**config.mk**
```make
export PLATFORM = asap7
export DESIGN_NAME = enemy_kill_manager
export DESIGN_NICKNAME = d
export VERILOG_FILES = /design/src/rtl/enemy_pkg.sv /design/src/rtl/enemy_life_fsm.sv /design/src/rtl/enemy_kill_manager.sv
export SDC_FILE = /design/constraint.sdc
export NUM_CORES = 1
export LEC_CHECK = 0
export BUFFER_PORTS_ARGS = -buffer_cell BUFx2_ASAP7_75t_R
export CAP_MARGIN = 10
export CORE_MARGIN = 1.5
export CORE_UTILIZATION = 53
export CORNER = BC
export DETAILED_ROUTE_END_ITERATION = 7
export PLACE_DENSITY_LB_ADDON = 0.1
export SYNTH_ARGS = -nofsm -noshare
export SYNTH_HDL_FRONTEND = slang
export SYNTH_HIERARCHICAL = 1
export SYNTH_MINIMUM_KEEP_SIZE = 0
export SYNTH_SLANG_ARGS = --single-unit
export TNS_END_PERCENT = 50
```
**constraint.sdc**
```tcl
# times in ps, capacitances in fF
create_clock -name clk -period 180 [get_ports clk]
set_input_delay 36 -clock clk [delete_from_list [all_inputs] [get_ports clk]]
set_output_delay 36 -clock clk [all_outputs]
set_load 5 [all_outputs]
```
**src/rtl/enemy_pkg.sv**
```systemverilog
// Shared types and constants for the enemy kill manager.
// Holds the per-enemy life state and default timing/score values.
package enemy_pkg;

    typedef enum logic [1:0] {
        ALIVE = 2'd0,
        DYING = 2'd1,
        DEAD  = 2'd2
    } enemy_state_t;

    localparam int         DYING_FRAMES_DEF = 32;
    localparam logic [3:0] ENEMY_POINTS_DEF = 4'd5;
    localparam int         CNT_W            = 6;

    // Population count of a 3-bit vector
    function automatic logic [1:0] count3(input logic [2:0] v);
        return 2'({1'b0, v[0]} + {1'b0, v[1]} + {1'b0, v[2]});
    endfunction

endpackage

```
**src/rtl/enemy_life_fsm.sv**
```systemverilog
// Life cycle of one enemy: hit latch, ALIVE/DYING/DEAD state,
// blink frame counter and the one-cycle kill pulse.
module enemy_life_fsm
    import enemy_pkg::*;
#(
    parameter int DYING_FRAMES = DYING_FRAMES_DEF
) (
    input  logic clk,
    input  logic resetN,
    input  logic game_on,
    input  logic restart,
    input  logic startOfFrame,
    input  logic hit_pixel,
    output logic kill,
    output logic dying,
    output logic dead
);

    localparam logic [CNT_W-1:0] LOAD = CNT_W'(DYING_FRAMES - 1);

    enemy_state_t     state, state_nxt;
    logic [CNT_W-1:0] cnt, cnt_nxt;
    logic             hit, hit_nxt;
    logic             kill_nxt;

    // State, counter, hit flag and kill pulse registers
    always_ff @(posedge clk or negedge resetN) begin
        if (!resetN) begin
            state <= ALIVE;
            cnt   <= '0;
            hit   <= 1'b0;
            kill  <= 1'b0;
        end else begin
            state <= state_nxt;
            cnt   <= cnt_nxt;
            hit   <= hit_nxt;
            kill  <= kill_nxt;
        end
    end

    // Next state: restart beats everything, frame ticks advance life
    always_comb begin
        state_nxt = state;
        cnt_nxt   = cnt;
        hit_nxt   = hit;
        kill_nxt  = 1'b0;
        if (restart) begin
            state_nxt = ALIVE;
            cnt_nxt   = '0;
            hit_nxt   = 1'b0;
        end else if (game_on) begin
            if (startOfFrame) begin
                hit_nxt = 1'b0;
                unique case (state)
                    ALIVE: begin
                        if (hit) begin
                            state_nxt = DYING;
                            cnt_nxt   = LOAD;
                        end
                    end
                    DYING: begin
                        if (cnt == '0) begin
                            state_nxt = DEAD;
                            kill_nxt  = 1'b1;
                        end else begin
                            cnt_nxt = cnt - 1'b1;
                        end
                    end
                    default: ;
                endcase
            end else if (state == ALIVE && hit_pixel) begin
                hit_nxt = 1'b1;
            end
        end
    end

    assign dying = (state == DYING);
    assign dead  = (state == DEAD);

endmodule

```
**src/rtl/enemy_kill_manager.sv**
```systemverilog
// Tracks three enemies from explosion hit to removal and
// produces kill pulses, score increments and level status.
module enemy_kill_manager
    import enemy_pkg::*;
#(
    parameter int         DYING_FRAMES = DYING_FRAMES_DEF,
    parameter logic [3:0] ENEMY_POINTS = ENEMY_POINTS_DEF
) (
    input  logic       clk,
    input  logic       resetN,
    input  logic       game_on,
    input  logic       startOfFrame,
    input  logic [2:0] enemiesDR_BUS,
    input  logic       explosionDR,
    output logic       enemy1_kill,
    output logic       enemy2_kill,
    output logic       enemy3_kill,
    output logic [2:0] enemy_dying,
    output logic [5:0] score_add,
    output logic [1:0] enemies_left,
    output logic       level_clear
);

    logic       game_prev;
    logic       restart;
    logic [2:0] kill;
    logic [2:0] dead;

    // Registered copy of game_on for level-start detection
    always_ff @(posedge clk or negedge resetN) begin
        if (!resetN) begin
            game_prev <= 1'b0;
        end else begin
            game_prev <= game_on;
        end
    end

    assign restart = game_on & ~game_prev;

    for (genvar i = 0; i < 3; i++) begin : g_enemy
        enemy_life_fsm #(
            .DYING_FRAMES(DYING_FRAMES)
        ) u_life (
            .clk         (clk),
            .resetN      (resetN),
            .game_on     (game_on),
            .restart     (restart),
            .startOfFrame(startOfFrame),
            .hit_pixel   (enemiesDR_BUS[i] & explosionDR),
            .kill        (kill[i]),
            .dying       (enemy_dying[i]),
            .dead        (dead[i])
        );
    end

    assign enemy1_kill  = kill[0];
    assign enemy2_kill  = kill[1];
    assign enemy3_kill  = kill[2];
    assign score_add    = 6'(ENEMY_POINTS) * {4'b0, count3(kill)};
    assign enemies_left = 2'd3 - count3(dead);
    assign level_clear  = game_on & (&dead);

endmodule

```
==> results of run 1 <==
## worst max path at each step
| stage | from | to | depth (start not counted) |
|---|---|---|---|
| floorplan | g_enemy[1].u_life/state[1] | enemies_left[0] | 3 |
| global placement | g_enemy[2].u_life/state[0] | g_enemy[2].u_life/cnt[1] | 4 |
| detailed placement | game_on | g_enemy[0].u_life/cnt[2] | 6 |
| CTS | g_enemy[0].u_life/state[1] | enemies_left[0] | 4 |
| global route | g_enemy[1].u_life/state[1] | enemies_left[0] | 4 |
| finish | g_enemy[0].u_life/state[1] | enemies_left[0] | 4 |
## report_power, final
part / internal, mW / switching, mW
Sequential: 0.237 / 0.0383
Combinational: 0.286 / 0.257
Clock: 0.0940 / 0.0871
Total: 0.617 / 0.382
## metal layers
metal / global-route usage / routed length [um] / part of all wire
M2: 0.160 / 223 / 0.39
M3: 0.124 / 272 / 0.47
M4: 0.0215 / 67 / 0.12
M5: 0.0181 / 11 / 0.019
M6: 0 / 0 / 0
M7: 0 / 0 / 0
## layout make-up
type | count | area [um^2]
Fill cell | 267 | 15.4
Multi-Input combinational cell | 136 | 15.3
Clock buffer | 8 | 0.787
Sequential cell | 31 | 11.8
Tie cell | 33 | 1.44
Timing Repair Buffer | 65 | 5.95
Tap cell | 54 | 1.57
Inverter | 35 | 1.71
## layout by cell type (no fill, tap or decap)
master | synthesis | final
NAND2x2 | 3 | 4
AOI211x1 | 3 | 3
AND2x4 | 3 | 9
AND2x2 | 19 | 13
DFFASRHQNx1 | 31 | 31
AND5x1 | 6 | 5
BUFx8 | 0 | 2
AO221x2 | 12 | 12
AND4x2 | 4 | 5
TIEHIx1 | 4 | 31
NAND2x1 | 15 | 14
AND5x2 | 0 | 1
NOR2x1 | 6 | 6
AND3x1 | 15 | 15
BUFx6f | 3 | 7
INVx2 | 3 | 6
OR5x2 | 3 | 3
AND4x1 | 15 | 14
BUFx3 | 0 | 48
OA211x2 | 3 | 3
TIELOx1 | 1 | 2
FAx1 | 2 | 2
AO21x1 | 3 | 3
AOI21x1 | 6 | 6
AO221x1 | 3 | 3
OR3x2 | 3 | 3
OR3x1 | 12 | 12
INVx4 | 0 | 2
BUFx2 | 4 | 16
INVx1 | 32 | 27
## flip-flops by register name (all words and copies together) (netlist names)
signal,flops
g_enemy.u_life/state,6
game_prev,1
g_enemy.u_life/hit,3
g_enemy.u_life/cnt,18
g_enemy.u_life/kill,3
## metrics by stage
stage	setup slack, ps	utilization	area (um^2)	TNS [ps]
after floorplan	-27.0	-	30.8	-30.4
after global placement	8.55	0.657	35.4	0
after detailed placement	8.21	0.657	35.4	0
after CTS	-26.1	0.703	37.9	-81.1
after global routing	-29.3	0.715	38.5	-133
final	-23.0	0.715	38.5	-75.0
## cells by family after synthesis
group	Yosys count	synth area share
buffers and inverters	45	0.0904
DFF	31	0.400
and+or+nand+nor	104	0.345
AOI/OAI and AO/OA	30	0.143
other	5	0.00745
adders and majority gates	2	0.0139
## what timing repair did
action / 4_1_cts / 5_1_grt
cloned: 0 / 0
setup buffers: 9 / 6
gates resized for setup: 30 / 7
endpoints found under the setup margin: 8 / 19
hold buffers: 0 / 0
pin swaps: 3 / 5
==> run metrics, run 1 <==
status finished, violations left; failing checks negative setup slack; drt total wl 574 um; DR WL/cell 1.59 um; Non-Filler Instances 362; top cell type's share of synthesized area 0.400; die span in y 10.4 um; syn avg cell area 0.135 um^2; DPL Wire Length 416 um; FF-to-FF End g_enemy[0].u_life/state[0]; Max Fanout on Critical Path 3; Async S/R FF share, synth 1.00; final setup skew 3.48 ps; Clk pin slew, worst setup/hold paths 22 ps; # IOs 23; Fin Hold WS 13.2 ps; DRT iter0 DRCs 87; Core Box Area 53.9 um^2; Least-Margin Pin Slew 102 ps; crit path time final 203 ps; FF+latch count, synth 31; CTS tree done; Post-synth top cells 32 x INVx1, 31 x DFFASRHQNx1, 19 x AND2x2; Layout Nets 317; Reg-to-Reg Start g_enemy[0].u_life/state[0]; reg2reg path depth 7; max incr delay on CP 48 ps; H-tree Lvls 2; starting density of the core 0.544; clock buffer depth 2; power per cell area 25900 nW/um^2; total power 1.00 mW; Num Clock Sinks 31; Worst IR Drop VDD 4.61 mV; global-route wire length before repair 969 um; Crit. End Element output pin; Relative slew margins 0.682; WP data arrival 167 ps; Area Overhead vs Synth 31.3%; leakage dissipation 23.2 nW; fraction of layout cells with a size suffix above 1 0.435; via count 2375; Detailed Routing Iterations Pass 1 4; Antenna diodes 0; worst path bufs/invs 2; max frequency 4930 MHz; ANT nets after route 0; endpoints failing setup 7; slowest cell on the critical path DFFASRHQNx1; GR Util All Layers 0.0663; Rows 27; Setup WS post-layout -23.0 ps; Distinct cells, synth 27; CP Class flop to output pin; port buffer count 20; count leader, synth INVx1; vias in the first global route 2164; Top FF cell, synth DFFASRHQNx1; final worst path period share 1.13; r2r setup slk 1 ps; Min-Delay Path Class input pin to asynchronous set/reset pin; sequential element share of the synthesized area 0.400; max cap viols 0; CP startpoint kind flop; top post-synthesis cells by area DFFASRHQNx1 40%, AO221x2 6.6%, AND2x2 5.7%; unrepaired setup endpoints after global routing yes; Final Max Tran Viols 0; Syn Inst Count 217; Post-route DRC 0; worst skew pair latency 37 ps; CTS Root Cell BUFx2; Die Area 109 um^2; Inst Count DP 340; GPL Wtd Cong 0.558; post-synth top area cell DFFASRHQNx1; vias per inst 6.56; CP required 144 ps; number of hold violations in the final report 0; yosys warns 35; Synth Cell Area 29.4 um^2; Cell Chain, Critical Path INVx2 > AND2x4 > FAx1 > BUFx3; GR Overflow Total 0; Inserted Clock Buffers 5; Top delay family on crit path flip-flops; largest net degree at the start of global routing 32; die width 10.4 um
No activity file was read; power rests on OpenSTA's default activity.
==> run 2, diff against run 1 <==
--- a/config.mk
+++ b/config.mk
@@ -11,7 +11,7 @@
 export CORE_UTILIZATION = 53
 export CORNER = BC
 export DETAILED_ROUTE_END_ITERATION = 7
-export PLACE_DENSITY_LB_ADDON = 0.1
+export PLACE_DENSITY_LB_ADDON = 0.15
 export SYNTH_ARGS = -nofsm -noshare
 export SYNTH_HDL_FRONTEND = slang
 export SYNTH_HIERARCHICAL = 1
==> run 2 against run 1 <==
  * The flow still finishes with violations (negative setup slack)
  * Wire length rose by 1.0%
  * Power fell by 1.8%
  * Worst hold slack got worse by 0.84 ps
  * Register-to-register slack got worse by 7 ps
  * Cell area fell by 1.2%
  * Global-route usage fell by 0.050 points
  * Clock power rose by 3%
  * Final cell count fell by 1.9%
  * Combinational power fell by 4.1%
  * First-iteration DRC count fell by 30%
  * Sequential share of layout area rose by 0.39 points
  * Critical path type unchanged
  * Critical endpoint unchanged
  * Largest power group unchanged
==> run metrics, run 2 (synthesis results as in run 1) <==
reg2reg path depth 6 (-1); Fill cells 294 (+10%); fraction of layout cells with a size suffix above 1 0.422 (-0.0131); Layout Nets 311 (-1.9%); status finished, violations left; FF-to-FF End g_enemy[1].u_life/cnt[3]; GR Util All Layers 0.0658 (-0.000502); H-tree Lvls 2 (unchanged); die span in y 10.4 um (unchanged); Setup WS post-layout -23.6 ps (-0.528 ps); drt total wl 580 um (+1.0%); WP data arrival 168 ps (about the same); CP startpoint kind flop; port buffer count 20 (unchanged); Min-Delay Path Class input pin to asynchronous set/reset pin; net switching power 0.377 mW (-1.4%); largest net degree at the start of global routing 32 (unchanged); DRT iter0 DRCs 61 (-30%); final setup skew 3.97 ps (+0.487 ps); max incr delay on CP 48 ps (about the same); r2r setup slk -6 ps (-7 ps); biggest regs g_enemy.u_life/cnt: 18 flops, g_enemy.u_life/state: 6 flops; vias in the first global route 2128 (-1.7%); GPL Wtd Cong 0.540 (-3.2%); Antenna diodes 0 (unchanged); max FFs per register 18 (unchanged); most flop-heavy register g_enemy.u_life/cnt; global-route wire length before repair 955 um (-1.4%); Reg-to-Reg Start g_enemy[1].u_life/state[1]; Cell Chain, Critical Path INVx2 > AND2x4 > FAx1 > BUFx3; number of hold violations in the final report 0 (unchanged); via count 2334 (-1.7%); endpoints failing setup 9 (+2); total power 0.982 mW (-1.8%); Clk pin slew, worst setup/hold paths 23 ps (about the same); vias per inst 6.57 (+0.21%); GR Overflow Total 0 (unchanged); crit path time final 204 ps (+0.528 ps); DPL Wire Length 430 um (+3.4%); Place WS 5.42 ps (-2.78 ps); ANT nets after route 0 (unchanged); final worst path period share 1.13 (+0.00293); Reg power frac 0.279 (+0.004); commonest non-fill, non-tap cell in the layout BUFx3; Rows 27 (unchanged); Max Fanout on Critical Path 3 (unchanged); most frequent cells in the layout 44 x BUFx3, 31 x DFFASRHQNx1, 31 x TIEHIx1; worst skew pair latency 37 ps (about the same); clock buffer depth 2 (unchanged); Least-Margin Pin Slew 105 ps (+2.94 ps); CP required 144 ps (about the same); Detailed Routing Iterations Pass 1 4 (unchanged); CTS Root Cell BUFx2; Crit. End Element output pin; failing checks negative setup slack; max cap viols 0 (unchanged); CP Class flop to output pin; Sum Neg Setup Slack -67.7 ps (+7.26 ps); # IOs 23 (unchanged); power per cell area 25800 nW/um^2 (-0.56%); Int Power 0.605 mW (-2.0%); Gate power share 0.531 (-0.012); Inserted Clock Buffers 5 (unchanged); unrepaired setup endpoints after global routing yes; die width 10.4 um (unchanged); slowest cell on the critical path DFFASRHQNx1; Relative slew margins 0.673 (-0.00920); Core Box Area 53.9 um^2 (unchanged); CTS tree done; clock group share of total power 0.190 (+0.009); DR WL/cell 1.63 um (+3.0%); Sw Ratio 0.384 (+0.00136); Area Overhead vs Synth 29.6%; leakage dissipation 22.3 nW (-3.8%); Fin Hold WS 12.3 ps (-0.841 ps); starting density of the core 0.544 (unchanged); max frequency 4910 MHz (-0.26%); Post-route DRC 0 (unchanged); Num Clock Sinks 31 (unchanged); Worst IR Drop VDD 5.48 mV (+19%); Die Area 109 um^2 (unchanged); Final Max Tran Viols 0 (unchanged)
run 2: per-stage QoR:
step / utilization / instances / instance area, um^2
after floorplan: - / 245 / 30.8
final: 0.706 / 355 / 38.1
after global placement: 0.655 / 339 / 35.3
after CTS: 0.684 / 350 / 36.9
after detailed placement: 0.655 / 339 / 35.3
after global routing: 0.706 / 355 / 38.1
run 2: repair_timing:
action,in CTS,in global routing
setup buffers,4,5
pin swaps,3,4
endpoints found under the setup margin,8,22
gates cloned,0,0
hold buffers,0,0
resized for setup,21,10
run 2: how the worst max path moves through the flow:
stage	startpoint	end	slack, ps	cells past startpoint
2_1_floorplan	g_enemy[1].u_life/state[1]	enemies_left[0]	-27	3
3_3_place_gp	g_enemy[2].u_life/state[0]	g_enemy[2].u_life/cnt[1]	6	4
3_5_place_dp	g_enemy[2].u_life/state[0]	g_enemy[2].u_life/cnt[1]	5	4
4_1_cts	g_enemy[1].u_life/state[1]	enemies_left[0]	-22	4
5_1_grt	g_enemy[1].u_life/state[1]	enemies_left[0]	-31	4
6_report	g_enemy[2].u_life/state[1]	enemies_left[0]	-24	4
run 2: layout make-up:
| cell class | instances | area (um^2) | area share |
|---|---|---|---|
| clock buffer | 7 | 0.773 | 0.0203 |
| tap | 54 | 1.57 | 0.0414 |
| tie | 33 | 1.44 | 0.0379 |
| multi-input combinational | 136 | 15.6 | 0.409 |
| inverter | 35 | 1.66 | 0.0437 |
| sequential | 31 | 11.8 | 0.309 |
| timing repair buffer | 59 | 5.31 | 0.139 |
run 2: worst max-delay path, delay by kind of cell, from the launching register on:
kind	cells	cell delay, ps
adders and majority gates	1	32
buffers and inverters	2	34
DFF	1	48
and+or+nand+nor	1	15
run 2: metal layers:
layer | up-vias | track usage | wire [um]
M2 | 1294 | 0.152 | 228
M3 | 140 | 0.130 | 282
M4 | 9 | 0.0245 | 61
M1 | 891 | - | -
M5 | 0 | 0.0132 | 7
M6 | 0 | 0 | 0
M7 | - | 0 | 0
run 2: power groups by stage:
| stage | Sequential, mW | Clock, mW | Combinational [mW] |
|---|---|---|---|
| after detailed placement | 0.287 | 0 | 0.471 |
| after global routing | 0.277 | 0.194 | 0.541 |
| after global placement | 0.286 | 0 | 0.470 |
| final | 0.274 | 0.187 | 0.521 |
| after floorplan | 0.298 | 0 | 0.373 |
| after CTS | 0.275 | 0.187 | 0.500 |
==> run 3, diff against run 2 <==
--- a/config.mk
+++ b/config.mk
@@ -11,7 +11,7 @@
 export CORE_UTILIZATION = 53
 export CORNER = BC
 export DETAILED_ROUTE_END_ITERATION = 7
-export PLACE_DENSITY_LB_ADDON = 0.15
+export PLACE_DENSITY = 0.83
 export SYNTH_ARGS = -nofsm -noshare
 export SYNTH_HDL_FRONTEND = slang
 export SYNTH_HIERARCHICAL = 1
==> run 3 against run 2 <==
  * Sequential power hardly changed
  * The run still ends with negative setup slack unresolved
  * First-iteration DRC count is 39% lower
  * Worst hold slack worse by 1.6 ps
  * Clock power is 5% lower
  * Critical endpoint unchanged
  * Maximum frequency is 0.86% higher
  * Wire length is 5.2% higher
  * Highest routed layer unchanged
==> run metrics, run 3 (synthesis results as in run 1) <==
Final Max Tran Viols 0 (unchanged); Gate power share 0.536 (+0.005); Min-Delay Path Class input pin to asynchronous set/reset pin; DPL Wire Length 436 um (+1.3%); Sw Ratio 0.392 (+0.00788); DR WL/cell 1.72 um (+5.5%); power per cell area 25800 nW/um^2 (+0.25%); reg2reg path depth 4 (-2); failing checks negative setup slack; CTS tree done; ANT nets after route 0 (unchanged); port buffer count 20 (unchanged); r2r setup slk 0.3 ps (+6 ps); die width 10.4 um (unchanged); Core Box Area 53.9 um^2 (unchanged); final setup skew 2.69 ps (-1.29 ps); starting density of the core 0.544 (unchanged); endpoints failing setup 6 (-3); Setup WS post-layout -21.8 ps (+1.73 ps); Reg-to-Reg Start g_enemy[1].u_life/state[0]; clock group share of total power 0.182 (-0.008); Max Fanout on Critical Path 3 (unchanged); Layout Nets 309 (-0.64%); Reg power frac 0.282 (+0.003); Area Overhead vs Synth 28.2%; FF-to-FF End g_enemy[1].u_life/cnt[4]; unrepaired setup endpoints after global routing yes; worst skew pair latency 37 ps (about the same); drt total wl 610 um (+5.2%); DRT iter0 DRCs 37 (-39%); CP required 144 ps (about the same); max FFs per register 18 (unchanged); Least-Margin Pin Slew 102 ps (-2.52 ps); Clk pin slew, worst setup/hold paths 22 ps (about the same); max frequency 4950 MHz (+0.86%); Post-route DRC 0 (unchanged); crit path from g_enemy[0].u_life/state[1]; total power 0.973 mW (-0.90%); largest net degree at the start of global routing 32 (unchanged); CP startpoint kind flop; Fin Hold WS 10.8 ps (-1.55 ps); GPL Wtd Cong 0.539 (-0.13%); GR Util All Layers 0.0681 (+0.00228); DP Area 35.3 um^2 (unchanged); WP data arrival 166 ps (-2 ps); Antenna diodes 0 (unchanged); Crit. End Element output pin; vias in the first global route 2094 (-1.6%); H-tree Lvls 2 (unchanged); Inserted Clock Buffers 5 (unchanged); vias per inst 6.66 (+1.3%); Detailed Routing Iterations Pass 1 3 (-1); most flop-heavy register g_enemy.u_life/cnt; clock buffer depth 2 (unchanged); Worst IR Drop VDD 5.48 mV (about the same); CTS Root Cell BUFx2; commonest non-fill, non-tap cell in the layout BUFx3; global-route wire length before repair 979 um (+2.5%); Rows 27 (unchanged); cell area after layout 37.6 um^2 (-1.1%); GR Overflow Total 0 (unchanged); Num Clock Sinks 31 (unchanged); crit path time final 202 ps (-1.73 ps); die span in y 10.4 um (unchanged); max cap viols 0 (unchanged); leakage dissipation 21.8 nW (-2.0%); status finished, violations left; CP Class flop to output pin; # IOs 23 (unchanged); Int Power 0.592 mW (-2.2%); final worst path period share 1.12 (-0.00960); via count 2358 (+1.0%); biggest regs g_enemy.u_life/cnt: 18 flops, g_enemy.u_life/state: 6 flops; number of hold violations in the final report 0 (unchanged); Die Area 109 um^2 (unchanged); net switching power 0.381 mW (+1.1%); most frequent cells in the layout 43 x BUFx3, 31 x DFFASRHQNx1, 31 x TIEHIx1; Relative slew margins 0.681 (+0.00787); Place WS 7.25 ps (+1.83 ps); fraction of layout cells with a size suffix above 1 0.417 (-0.00526); Fill cells 291 (-1.0%)
run 3: cell count changes in the layout (fill, tap and decap cells not counted):
cell / previous run / this run
BUFx2: 15 / 17
BUFx8: 1 / 0
AND5x2: 3 / 2
BUFx3: 44 / 43
AND5x1: 3 / 4
BUFx6f: 5 / 4
run 3: worst max-delay path by stage:
| stage | to | slack (ps) | depth (start not counted) |
|---|---|---|---|
| final | enemies_left[0] | -22 | 4 |
| after global routing | enemies_left[0] | -30 | 4 |
| after CTS | enemies_left[0] | -26 | 4 |
| after detailed placement | g_enemy[1].u_life/cnt[1] | 7 | 6 |
| after global placement | g_enemy[2].u_life/cnt[1] | 8 | 4 |
| after floorplan | enemies_left[0] | -27 | 3 |
run 3: final cells by class:
type	instances	area [um^2]	share of cell area
multi-input combinational	136	15.4	0.409
sequential	31	11.8	0.312
timing repair buffer	57	5.07	0.135
inverter	35	1.66	0.0442
tap	54	1.57	0.0418
tie	33	1.44	0.0384
clock buffer	8	0.744	0.0198
run 3: repair_timing:
action	in CTS	in global routing
pin swaps	1	4
setup endpoints to repair	8	17
setup buffers	5	2
cloned	0	0
resized for setup	18	10
hold buffers	0	0
run 3: through the flow:
step	cells	TNS, ps	utilization
after detailed placement	339	0	0.655
after floorplan	245	-30.4	-
after CTS	352	-73.3	0.684
after global placement	339	0	0.655
final	354	-62.9	0.698
after global routing	354	-136	0.698
run 3: power by group through the flow:
stage                     clock (mW)  combinational, mW  sequential, mW
after floorplan                    0              0.373           0.298
after global placement             0              0.468           0.285
after detailed placement           0              0.472           0.286
after CTS                      0.178              0.504           0.275
after global routing           0.185              0.540           0.277
final                          0.177              0.522           0.274
run 3: per-layer routing:
metal,GRT usage,vias up,wire [um]
M7,0,-,0
M6,0,0,0
M5,0.0147,0,11
M4,0.0212,14,60
M3,0.138,151,313
M2,0.157,1305,225
M1,-,888,-
run 3: critical path, cell delays in order (launching register included):
cell and delay (ps):
DFFASRHQNx1 49, INVx2 12, AND2x4 16, FAx1 30, BUFx3 21
